===== config.mk =====
export PLATFORM = ihp-sg13g2
export DESIGN_NAME = rst_seq_ctrl
export DESIGN_NICKNAME = d
export VERILOG_FILES = /design/src/rtl/rst_seq_ctrl.sv
export SDC_FILE = /design/constraint.sdc
export NUM_CORES = 1
export LEC_CHECK = 0
export BUFFER_PORTS_ARGS = -buffer_cell sg13g2_buf_1
export CAP_MARGIN = 5
export CORE_AREA = 20 20 83 86
export CTS_CLUSTER_SIZE = 5
export DETAILED_ROUTE_END_ITERATION = 8
export DIE_AREA = 0 0 103 106
export HOLD_SLACK_MARGIN = 0.1
export PLACE_DENSITY = 0.61
export SYNTH_ARGS = -nofsm -noshare
export SYNTH_HDL_FRONTEND = slang
export SYNTH_SLANG_ARGS = --single-unit

===== constraint.sdc =====
create_clock -name clk_i -period 1.1 [get_ports clk_i]
set_input_delay 0.33 -clock clk_i [delete_from_list [all_inputs] [get_ports clk_i]]
set_output_delay 0.33 -clock clk_i [all_outputs]
set_load 0.02 [all_outputs]

===== src/rtl/rst_seq_ctrl.sv =====
// rst_seq_ctrl - reset sequencer for the always-on clock/reset subsystem.
//
// Holds all downstream reset domains low for HOLD_CYC cycles, then releases
// them one by one (bit 0 first) with GAP_CYC cycles between releases. A
// software or watchdog request restarts the whole sequence from HOLD.
//
// Optional feature (macro RST_SEQ_CTRL_ACK_EN): each released domain must
// acknowledge (ack_i) before the next one is released. If the ack is still
// missing ACK_TO cycles after the gap ends, the sticky err_o flag is set and
// the sequence continues anyway.
//
// Ports:
//   clk_i          always-on clock
//   rst_n_i        asynchronous active-low reset (power-on / external)
//   sw_rst_req_i   software reset request (pulse or level)
//   wdt_rst_req_i  watchdog reset request (pulse or level)
//   rst_n_o        per-domain active-low reset, registered
//   busy_o         sequence in progress
//   done_o         all domains released (and acked, with the ack feature)
//   cause_o        last reset cause: 00 ext, 01 sw, 10 wdt
//   ack_i          per-domain out-of-reset ack (RST_SEQ_CTRL_ACK_EN only)
//   err_o          sticky ack-timeout flag    (RST_SEQ_CTRL_ACK_EN only)
module rst_seq_ctrl #(
  parameter int DOMAIN_NUM = 4,
  parameter int HOLD_CYC   = 16,
  parameter int GAP_CYC    = 8,
  parameter int ACK_TO     = 64
) (
  input  logic                  clk_i,
  input  logic                  rst_n_i,
  input  logic                  sw_rst_req_i,
  input  logic                  wdt_rst_req_i,
  output logic [DOMAIN_NUM-1:0] rst_n_o,
  output logic                  busy_o,
  output logic                  done_o,
  output logic [1:0]            cause_o
`ifdef RST_SEQ_CTRL_ACK_EN
  ,
  input  logic [DOMAIN_NUM-1:0] ack_i,
  output logic                  err_o
`endif
);

  localparam int MAX_HG = (HOLD_CYC > GAP_CYC) ? HOLD_CYC : GAP_CYC;
  localparam int MAX_C  = (MAX_HG > ACK_TO) ? MAX_HG : ACK_TO;
  localparam int CNT_W  = $clog2(MAX_C + 1);
  localparam int IDX_W  = (DOMAIN_NUM > 1) ? $clog2(DOMAIN_NUM) : 1;

  typedef enum logic [1:0] {HOLD, REL, DONE} state_e;

  state_e                state_q, state_d;
  logic [CNT_W-1:0]      cnt_q, cnt_d;
  logic [IDX_W-1:0]      idx_q, idx_d;
  logic [DOMAIN_NUM-1:0] rst_q, rst_d;
  logic                  busy_q, busy_d;
  logic                  done_q, done_d;
  logic [1:0]            cause_q, cause_d;

  logic req, hold_end, gap_end, last_idx;
  logic step;  // release domain idx (or leave REL when idx is the last one)

  assign req      = sw_rst_req_i | wdt_rst_req_i;
  assign hold_end = (cnt_q == CNT_W'(HOLD_CYC - 1));
  assign gap_end  = (cnt_q == CNT_W'(GAP_CYC - 1));
  assign last_idx = (idx_q == IDX_W'(DOMAIN_NUM - 1));

`ifdef RST_SEQ_CTRL_ACK_EN
  // wait_q: gap has elapsed but the previous domain has not acked yet; the
  // counter is reused from 0 to time out the ack, so it never exceeds ACK_TO.
  logic wait_q, wait_d;
  logic err_q, err_d;
  logic ack_prev, ack_last, to_end;

  assign ack_prev = ack_i[idx_q - IDX_W'(1)];
  assign ack_last = ack_i[DOMAIN_NUM-1];
  assign to_end   = (cnt_q == CNT_W'(ACK_TO - 1));
  assign step     = wait_q ? (ack_prev | to_end) : (gap_end & ack_prev);
`else
  assign step     = gap_end;
`endif

  // State register
  always_ff @(posedge clk_i or negedge rst_n_i) begin
    if (!rst_n_i) state_q <= HOLD;
    else          state_q <= state_d;
  end

  // Next-state logic
  always_comb begin
    state_d = state_q;
    if (req) begin
      state_d = HOLD;
    end else begin
      case (state_q)
        HOLD:    if (hold_end) state_d = (DOMAIN_NUM == 1) ? DONE : REL;
        REL:     if (step && last_idx) state_d = DONE;
        DONE:    state_d = DONE;
        default: state_d = HOLD;
      endcase
    end
  end

  // Output / datapath next values (all outputs are registered below)
  always_comb begin
    cnt_d   = cnt_q;
    idx_d   = idx_q;
    rst_d   = rst_q;
    done_d  = done_q;
    cause_d = cause_q;
`ifdef RST_SEQ_CTRL_ACK_EN
    wait_d  = wait_q;
    err_d   = err_q;
`endif
    if (req) begin
      cnt_d   = '0;
      idx_d   = '0;
      rst_d   = '0;
      done_d  = 1'b0;
      cause_d = wdt_rst_req_i ? 2'b10 : 2'b01;  // wdt wins a tie
`ifdef RST_SEQ_CTRL_ACK_EN
      wait_d  = 1'b0;
`endif
    end else begin
      case (state_q)
        HOLD: begin
          if (hold_end) begin
            rst_d[0] = 1'b1;
            idx_d    = IDX_W'(1);
            cnt_d    = '0;
          end else begin
            cnt_d = cnt_q + CNT_W'(1);
          end
        end
        REL: begin
          if (step) begin
            for (int i = 0; i < DOMAIN_NUM; i++)
              if (idx_q == IDX_W'(i)) rst_d[i] = 1'b1;
            cnt_d = '0;
            if (!last_idx) idx_d = idx_q + IDX_W'(1);
`ifdef RST_SEQ_CTRL_ACK_EN
            wait_d = 1'b0;
            if (wait_q && !ack_prev) err_d = 1'b1;
          end else if (gap_end && !wait_q) begin
            wait_d = 1'b1;
            cnt_d  = '0;
`endif
          end else begin
            cnt_d = cnt_q + CNT_W'(1);
          end
        end
        DONE: begin
`ifdef RST_SEQ_CTRL_ACK_EN
          // The last domain's ack gates done_o, timed from DONE entry.
          if (!done_q) begin
            if (ack_last || to_end) begin
              done_d = 1'b1;
              if (!ack_last) err_d = 1'b1;
            end else begin
              cnt_d = cnt_q + CNT_W'(1);
            end
          end
`else
          done_d = 1'b1;
`endif
        end
        default: ;
      endcase
    end
    busy_d = ~done_d;
  end

  always_ff @(posedge clk_i or negedge rst_n_i) begin
    if (!rst_n_i) begin
      cnt_q   <= '0;
      idx_q   <= '0;
      rst_q   <= '0;
      busy_q  <= 1'b1;
      done_q  <= 1'b0;
      cause_q <= 2'b00;
`ifdef RST_SEQ_CTRL_ACK_EN
      wait_q  <= 1'b0;
      err_q   <= 1'b0;
`endif
    end else begin
      cnt_q   <= cnt_d;
      idx_q   <= idx_d;
      rst_q   <= rst_d;
      busy_q  <= busy_d;
      done_q  <= done_d;
      cause_q <= cause_d;
`ifdef RST_SEQ_CTRL_ACK_EN
      wait_q  <= wait_d;
      err_q   <= err_d;
`endif
    end
  end

  assign rst_n_o = rst_q;
  assign busy_o  = busy_q;
  assign done_o  = done_q;
  assign cause_o = cause_q;
`ifdef RST_SEQ_CTRL_ACK_EN
  assign err_o   = err_q;
`endif

endmodule


==> metrics.txt, run 1 <==
#FFs+latches synth 19; R2R depth 4; largest net degree at the start of global routing 9; max-fanout violation count 0; Initial Util 0.427; Min Hold Slack between 200 and 300 ps; Longest Clk Path Bufs 2; detailed-route DRC error count 0; hold depth 2; num tapcells 0; CP Max Fanout 8; Die Span Y approximately 110 µm; most frequent cells in the layout dfrbpq_1, buf_1, inv_1, a21oi_1, nor3_1; total wire length roughly 2300 µm; max cap viols 0; crit end category flip-flop; Overflow after GRT 0; post-route ant nets 0; kind of critical path flip-flop to flip-flop; number of core rows 16; Setup Skew 7.90 ps; final slew viol count 0; Syn. warnings 1; vias 662; post_cts resized 0; setup bufs post-CTS 0; crit path time final 976 ps; CP Buf/Inv Count 0; global-route wire length before repair 3920 µm; initial antenna violation count 0; WL/cell 21.1 µm; Syn Inst Count 92; Reg clk slew, reported paths 60 ps; First DRT Iteration DRCs 16; die area between 10000 and 15000 µm²; Synth area leader dfrbpq_1; io pins 12; CORE AREA 3770 µm²; Least-Margin Pin Slew 184 ps; Post-Syn Nets 96; area delta synth->final 9.67%; fin nets about 120; Final Instance Area 1770 µm²; Area contributors post-synth dfrbpq_1, a21oi_1, nor3_1; Vias/cell 5.96; P per Cell Area around 690 nW/µm²; critical path's top delay family simple AND/OR/NAND/NOR gates; post-DP HPWL 1800 µm; period utilisation layout 0.887; RR Startpoint cnt_q[0]$_DFFE_PN0P_; GPL Wtd Cong approximately 0.49; Die W just over 100 µm; critical path cell sequence nor2b_2, and3_2, nand4_1, a21oi_1; clock sink count 19; Hold Path Class input pin to flip-flop; diodes inserted 0; fraction of layout cells with a size suffix above 1 0.108; Peak VDD IR 4320 µV; crit path launch cnt_q[0]$_DFFE_PN0P_; Metal4 usage 0; vias in the first global route 706; Post-DP Area 1720 µm²; Distinct cells, synth 24; CP max stage cell dfrbpq_1; cts hold-fix bufs 0; static leakage 132 nW; average cell area after synthesis 17.5 µm²; clock latency on the worst-skew pair 190 ps; GR Util Metal3 0.0579; Overall Global Routing Usage 0.0343; area of the mapped netlist 1610 µm²; Metal2 Use GR 0.0828; CTS tree built; RSZ-0062 raised after global routing no; H-tree depth 2; clock root buffer buf_2; most common cell after layout, fill and taps aside dfrbpq_1; CP Launch Type flip-flop; setup total negative slack 0 ps; Worst path max stage delay 220 ps; drt pass-1 iters 2; post-synth top area share 0.577; Worst Path Arrival ~1000 ps; endpoints failing hold 0; CTS buffer count 5; outcome finished clean; fmax roughly 1000 MHz; # setup viols final 0; grt peak-use layer Metal2; I/O Buffers 11; WP depth 4; sequential area share after synthesis 0.577; Crit path required time between 1000 and 1500 ps; worst relative slew slack 0.927; reg-to-reg slack, setup ~120 ps; Hold Startpoint wdt_rst_req_i
-- cell usage after synthesis, drive strengths merged --
master / instances
dfrbpq: 19
a21oi: 10
inv: 9
nor3: 9
nor2: 7
nand2: 5
nor2b: 5
buf: 4
nand3: 3
nand4: 3
o21ai: 3
and2: 2
and3: 2
nand2b: 2
xnor2: 2
xor2: 2
a21o: 1
a221oi: 1
a22oi: 1
mux2: 1
or2: 1
-- cell families after synthesis --
logic type / Yosys count / synth area share
compound gates: 16 / 0.0967
xor+xnor: 4 / 0.0360
buf+inv: 13 / 0.0585
mux: 1 / 0.0112
simple gates: 39 / 0.220
flops: 19 / 0.577
-- worst reg2reg max path, stage delays in order, from the launching register on --
cell and delay, ps:
dfrbpq_1 220, nor2b_2 190, and3_2 220, nand4_1 130
a21oi_1 90
-- path summary, 6_finish.rpt --
path | to
hold / removal | cause_o[0]$_DFFE_PN0P_
setup / recovery | rst_n_o[2]$_DFFE_PN0P_
setup reg to reg | rst_n_o[2]$_DFFE_PN0P_
min in group asynchronous | done_o$_DFF_PN0_
max in group asynchronous | state_q[0]$_DFFE_PN0P_
hold reg to reg | cause_o[0]$_DFFE_PN0P_
-- power breakdown --
part,total (W),internal (W),switching (W)
combinational,0.0000409,0.0000163,0.0000246
clock,0.000241,0.0000932,0.000148
sequential,0.000937,0.000934,0.00000322
total,0.00122,0.00104,0.000175
-- per-stage QoR --
stage	setup slack, ps	util	total power [W]	std cells
after CTS	81.4	0.469	0.00123	111
after detailed placement	106	0.455	0.000995	105
after global placement	134	0.455	0.000994	105
after global routing	29.1	0.469	0.00126	111
final	124	0.469	0.00122	111
after floorplan	221	-	0.000971	92
-- routing by layer --
metal / wire length, µm / vias up
Metal2: 1220 / 295
Metal3: 1060 / 6
Metal1: - / 361
Metal5: 0 / -
Metal4: 52 / 0
-- flip-flops by register name, summed over array words and instances (netlist names) --
signal   flops
done_o       1
state_q      2
rst_n_o      4
cause_o      2
busy_o       1
idx_q        2
cnt_q        7
-- layout make-up --
type,instances,area [µm²]
Clock buffer,5,45.4
Clock inverter,1,5.44
Fill cell,220,2000
Inverter,9,49.0
Multi-Input combinational cell,60,588
Sequential cell,19,931
Timing Repair Buffer,17,151
(Power assumes the default switching activity.)
==> inputs of run 2 (changes only) <==
- ABC_AREA: unset -> 1
==> metrics.txt, run 2 <==
Reg clk slew, reported paths 60 ps (about the same); static leakage 130 nW (-1.8%); synth cell count leaders dfrbpq_1, nand2_1, inv_1; Die W 103 µm (unchanged); Initial Util 0.428 (+0.000481); CTS tree built; Vias/cell 5.63 (-5.7%); post-DP HPWL 1980 µm (+10%); area delta synth->final 12.4%; WL/cell 19.9 µm (-5.7%); post-route ant nets 0 (unchanged); die area 10900 µm² (unchanged); First DRT Iteration DRCs 40 (+24); Final Core Density 0.481 (+0.0120); clock sink count 19 (unchanged); R2R depth 6 (+2); clock latency on the worst-skew pair 190 ps (about the same); # setup viols final 0 (unchanged); Internal Power 0.00105 W (+0.39%); Post-Syn Nets 104 (+8.3%); Overall Global Routing Usage 0.0368 (+0.00250); #FFs+latches synth 19 (unchanged); Synth area leader dfrbpq_1; initial antenna violation count 0 (unchanged); detailed-route DRC error count 0 (unchanged); H-tree depth 2 (unchanged); setup total negative slack 0 ps (unchanged); Worst Path Arrival 1050 ps (about the same); fmax 1020 MHz (-0.42%); Syn Inst Count 100 (+8.7%); period utilisation layout 0.891 (+0.00376); most frequent CP cell nand2_2; Overflow after GRT 0 (unchanged); CORE AREA 3770 µm² (unchanged); diodes inserted 0 (unchanged); outcome finished clean; final slew viol count 0 (unchanged); critical path cell sequence nand2_2, nor3_2, nand2_1, a21oi_2, nand2_2, o21ai_1; max-fanout violation count 0 (unchanged); I/O Buffers 11 (unchanged); kind of critical path flip-flop to flip-flop; WP depth 6 (+2); CP Buf/Inv Count 0 (unchanged); critical path's top delay family simple AND/OR/NAND/NOR gates; fraction of layout cells with a size suffix above 1 0.143 (+0.0347); CTS buffer count 5 (unchanged); vias 709 (+7.1%); CP Launch Type flip-flop; endpoints failing hold 0 (unchanged); P per Cell Area 679 nW/µm² (-1.5%); Crit path required time 1160 ps (about the same); drt pass-1 iters 4 (+2); CP Max Fanout 4 (-4); worst relative slew slack 0.913 (-0.0140); ys flop type dfrbpq_1; Largest register FFs 7 (unchanged); clock root buffer buf_2; hold depth 2 (unchanged); Clk pwr share 0.196 (-0.002); largest net degree at the start of global routing 9 (unchanged); Largest Register cnt_q; io pins 12 (unchanged); cts hold-fix bufs 0 (unchanged); most frequent cells in the layout buf_1, dfrbpq_1, inv_1, nand2_1, nor2_1; sequential area share after synthesis 0.576 (-0.000648); number of core rows 16 (unchanged); global-route wire length before repair 4300 µm (+9.5%); most common cell after layout, fill and taps aside buf_1; Setup Skew 6.81 ps (-1.10 ps); max cap viols 0 (unchanged); crit end category flip-flop; crit path time final 980 ps (+4.13 ps); Die Span Y 106 µm (unchanged); total wire length 2500 µm (+7.1%); Hold Path Class input pin to flip-flop; area of the mapped netlist 1610 µm² (+0.11%); most frequent cell after synthesis dfrbpq_1; vias in the first global route 714 (+1.1%); CP max stage cell dfrbpq_1; Syn. warnings 1 (unchanged); Area contributors post-synth dfrbpq_1, nand2_1, inv_1; Sequential Power Share 0.767 (-0.002); average cell area after synthesis 16.1 µm² (-7.9%); Longest Clk Path Bufs 2 (unchanged); Worst path max stage delay 210 ps (about the same); fin nets 131 (+13%); switching power 0.000184 W (+4.8%); Peak VDD IR 4840 µV (+12%); GPL Wtd Cong 0.486 (-1.8%); Net Sw Frac 0.149 (+0.00544); Least-Margin Pin Slew 219 ps (+35.1 ps); Gate power share 0.037 (+0.003); num tapcells 0 (unchanged); Distinct cells, synth 20 (-17%); post-synth top area share 0.576 (-0.000648)
==> run 2: changes by cell type after synthesis, sizes merged, moves of 3 or more <==
cell | before | now
o21ai | 3 | 7
nand2 | 5 | 18
buf | 4 | 1
nor2 | 7 | 11
nor2b | 5 | 1
inv | 9 | 16
==> run 2: power by group through the flow <==
stage / registers [W] / logic, W / clock network, W
CTS: 0.000943 / 0.0000466 / 0.000248
global route: 0.000943 / 0.0000512 / 0.000278
floorplan: 0.000963 / 0.0000188 / 0
global placement: 0.000959 / 0.0000461 / 0
detailed placement: 0.000959 / 0.0000463 / 0
finish: 0.000944 / 0.0000456 / 0.000242
==> run 2: cell type report <==
class / instances / area [µm²]
clock inverters: 1 / 5.44
fillers: 224 / 1960
inverters: 16 / 90.7
flip-flops and latches: 19 / 933
repair buffers: 21 / 154
clock buffers: 5 / 45.4
multi-input cells: 64 / 586
==> run 2: worst reg2reg max path: cells and delay by family, from the launching register on <==
| kind | cells | stage delay [ps] |
|---|---|---|
| flops | 1 | 210 |
| simple gates | 4 | 430 |
| compound gates | 2 | 220 |
==> run 2: repair_timing <==
action / CTS / global route
resized for setup: 0 / 1
endpoints found under the setup margin: 0 / 3
endpoints found under the hold margin: 0 / 0
setup buffers: 0 / 1
==> run 2: kinds of logic (layout without fill, tap and decap cells) <==
family / after synthesis / count (layout) / synth area share
AND/OR/NAND/NOR: 46 / 46 / 0.252
AO/OA/AOI/OAI: 18 / 18 / 0.111
buffers and inverters: 17 / 43 / 0.0607
flip-flops: 19 / 19 / 0.576
==> run 2: worst paths after layout <==
kind	from	to	slack, ps
min	wdt_rst_req_i	cause_o[0]$_DFFE_PN0P_	280
min reg2reg	rst_n_o[2]$_DFFE_PN0P_	rst_n_o[2]$_DFFE_PN0P_	290
min in group asynchronous	rst_n_i	rst_n_o[2]$_DFFE_PN0P_	390
max	cnt_q[1]$_DFFE_PN0P_	idx_q[1]$_DFFE_PN0P_	120
max reg2reg	cnt_q[1]$_DFFE_PN0P_	idx_q[1]$_DFFE_PN0P_	120
max in group asynchronous	rst_n_i	cnt_q[1]$_DFFE_PN0P_	420
==> run 2: metal layers <==
metal | vias up | share of wire | global-route usage | routed length, µm
Metal1 | 393 | - | - | -
Metal2 | 300 | 0.55 | 0.0947 | 1380
Metal3 | 16 | 0.42 | 0.0566 | 1060
Metal4 | 0 | 0.025 | 0.00184 | 63
Metal5 | - | 0 | 0 | 0
==> run 2: metrics by stage <==
step                      hold WS [ps]  std cells  power, W  area (µm²)  setup slack, ps
after detailed placement           278        119   0.00101        1750            -3.77
final                              281        126   0.00123        1810              120
after global placement             275        119   0.00101        1750             50.3
after floorplan                    280        100  0.000982        1610              151
after CTS                          268        125   0.00124        1810             93.8
after global routing               262        126   0.00127        1810            -14.6
==> inputs of run 3 (changes only) <==
--- a/config.mk
+++ b/config.mk
@@ -14,5 +14,5 @@
 export DIE_AREA = 0 0 103 106
 export HOLD_SLACK_MARGIN = 0.1
-export PLACE_DENSITY = 0.61
+export PLACE_DENSITY = 0.63
 export SYNTH_ARGS = -nofsm -noshare
 export SYNTH_HDL_FRONTEND = slang
==> constraint.sdc (replaced) <==
create_clock -name clk_i -period 0.8 [get_ports clk_i]
set_input_delay 0.24 -clock clk_i [delete_from_list [all_inputs] [get_ports clk_i]]
set_output_delay 0.24 -clock clk_i [all_outputs]
set_load 0.1 [all_outputs]
==> metrics.txt, run 3 (synthesized netlist as in run 2, its figures left out) <==
reg-to-reg slack, setup -120 ps (-240 ps); Vias/cell 5.41 (-3.9%); Largest Register cnt_q; static leakage 109 nW (-16%); Die W 103 µm (unchanged); cts hold-fix bufs 0 (unchanged); CP Max Fanout 3 (-1); GPL Wtd Cong 0.486 (unchanged); hold depth 3 (+1); drt pass-1 iters 4 (unchanged); Final Core Density 0.589 (+0.108); num tapcells 0 (unchanged); Setup Skew 5.06 ps (-1.75 ps); crit path time final 921 ps (-59.1 ps); Internal Power 0.00147 W (+41%); final setup margin -121 ps (-241 ps); Overall Global Routing Usage 0.0433 (+0.00655); Initial Util 0.428 (unchanged); detailed-route DRC error count 0 (unchanged); fmax 1090 MHz (+6.4%); clock latency on the worst-skew pair 190 ps (about the same); period utilisation layout 1.15 (+0.260); vias in the first global route 867 (+21%); most frequent cells in the layout buf_1, inv_1, nand2_1, dfrbpq_1, buf_8; failing checks negative setup slack; final slew viol count 0 (unchanged); Reg clk slew, reported paths 60 ps (about the same); post-DP HPWL 2120 µm (+7.1%); switching power 0.000291 W (+58%); P per Cell Area 794 nW/µm² (+17%); Hold Startpoint wdt_rst_req_i; I/O Buffers 11 (unchanged); endpoints failing hold 0 (unchanged); R2R depth 6 (unchanged); Largest register FFs 7 (unchanged); Post-Place Worst Slack -169 ps (-165 ps); Final Instance Area 2220 µm² (+22%); Crit path required time 860 ps (-300 ps); CTS tree built; CTS buffer count 5 (unchanged); First DRT Iteration DRCs 50 (+25%); CORE AREA 3770 µm² (unchanged); post-route ant nets 0 (unchanged); clock sink count 19 (unchanged); H-tree depth 2 (unchanged); Worst Hold End cause_o[0]$_DFFE_PN0P_; Clk pwr share 0.187 (-0.009); Least-Margin Pin Slew 172 ps (-46.7 ps); Hold Path Class input pin to flip-flop; initial antenna violation count 0 (unchanged); Post-DP Area 2060 µm² (+18%); io pins 12 (unchanged); RSZ-0062 raised after global routing yes; Longest Clk Path Bufs 2 (unchanged); Die Span Y 106 µm (unchanged); Gate power share 0.073 (+0.036); Peak VDD IR 6410 µV (+32%); CP Launch Type flip-flop; global-route wire length before repair 5000 µm (+16%); number of core rows 16 (unchanged); die area 10900 µm² (unchanged); area delta synth->final 37.6%; largest net degree at the start of global routing 9 (unchanged); RR Endpoint idx_q[1]$_DFFE_PN0P_; clock root buffer buf_2; fin nets 153 (+17%); RR Startpoint cnt_q[0]$_DFFE_PN0P_; diodes inserted 0 (unchanged); worst relative slew slack 0.931 (+0.0186); Net Sw Frac 0.165 (+0.0153); fraction of layout cells with a size suffix above 1 0.365 (+0.222); max-fanout violation count 0 (unchanged); FILL cells 215 (-4.0%); kind of critical path flip-flop to flip-flop; WL/cell 19.7 µm (-0.99%); vias 800 (+13%); Power, Total 0.00177 W (+43%); max cap viols 0 (unchanged); total wire length 2910 µm (+16%); Worst Path Arrival 980 ps (-70 ps); # setup viols final 12 (+12); Sequential Power Share 0.740 (-0.027); most common cell after layout, fill and taps aside buf_1; Overflow after GRT 0 (unchanged); crit end category flip-flop; outcome finished with violations
-- run 3: cell count changes in the layout (fill, tap and decap cells not counted), moves of 3 or more --
cell      delta
inv_1        -3
nand2_2      +5
buf_8       +10
a21oi_2      +4
inv_2        +3
dfrbpq_1     -8
nand2_1      -5
a21oi_1      -4
buf_1       +10
dfrbpq_2     +8
-- run 3: how the worst max path moves through the flow --
stage | startpoint | endpoint | slack [ps]
final | cnt_q[0]$_DFFE_PN0P_ | idx_q[1]$_DFFE_PN0P_ | -120
after global routing | cnt_q[6]$_DFFE_PN0P_ | rst_n_o[3]$_DFFE_PN0P_ | -190
after floorplan | cnt_q[0]$_DFFE_PN0P_ | rst_n_o[0]$_DFFE_PN0P_ | -40
after global placement | sw_rst_req_i | idx_q[1]$_DFFE_PN0P_ | -150
after detailed placement | sw_rst_req_i | idx_q[1]$_DFFE_PN0P_ | -170
after CTS | cnt_q[1]$_DFFE_PN0P_ | cnt_q[6]$_DFFE_PN0P_ | -150
-- run 3: layout make-up --
class	count	area, µm²	share of cell area
clock inverter	1	5.44	0.00245
inverter	16	96.2	0.0433
timing repair buffer	43	481	0.216
multi-input combinational	64	648	0.291
clock buffer	5	45.4	0.0204
sequential	19	947	0.426
-- run 3: stage by stage --
step / instances / setup TNS (ps) / hold WS (ps)
after floorplan: 100 / -120 / 280
after global placement: 137 / -1420 / 296
after detailed placement: 137 / -1540 / 306
after CTS: 147 / -1240 / 248
after global routing: 148 / -1960 / 245
final: 148 / -981 / 262
-- run 3: metal layers --
metal / global-route usage / vias up / share of wire / wire length [µm]
Metal4: 0 / 0 / 0.017 / 49
Metal1: - / 437 / - / -
Metal5: 0 / - / 0 / 0
Metal3: 0.0648 / 12 / 0.42 / 1240
Metal2: 0.116 / 351 / 0.56 / 1630
-- run 3: power by group through the flow --
stage               combinational, W  sequential [W]  clock (W)
finish                      0.000129         0.00131   0.000331
global route                0.000139         0.00130   0.000389
CTS                         0.000127         0.00130   0.000345
detailed placement          0.000124         0.00132          0
global placement            0.000122         0.00132          0
floorplan                  0.0000273         0.00135          0
-- run 3: what timing repair did --
item                                    4_1_cts  5_1_grt
gates cloned                                  0        0
gates resized for setup                       6       17
pin swaps                                     6        5
setup buffers                                 6        3
endpoints found under the setup margin       11       22
-- run 3: critical path: stages (launching register included) --
cell and delay [ps]:
dfrbpq_1 200, nand2_2 80, nor3_2 150, nand2_2 90, a21oi_2 100, nand2_2 80
o21ai_1 100
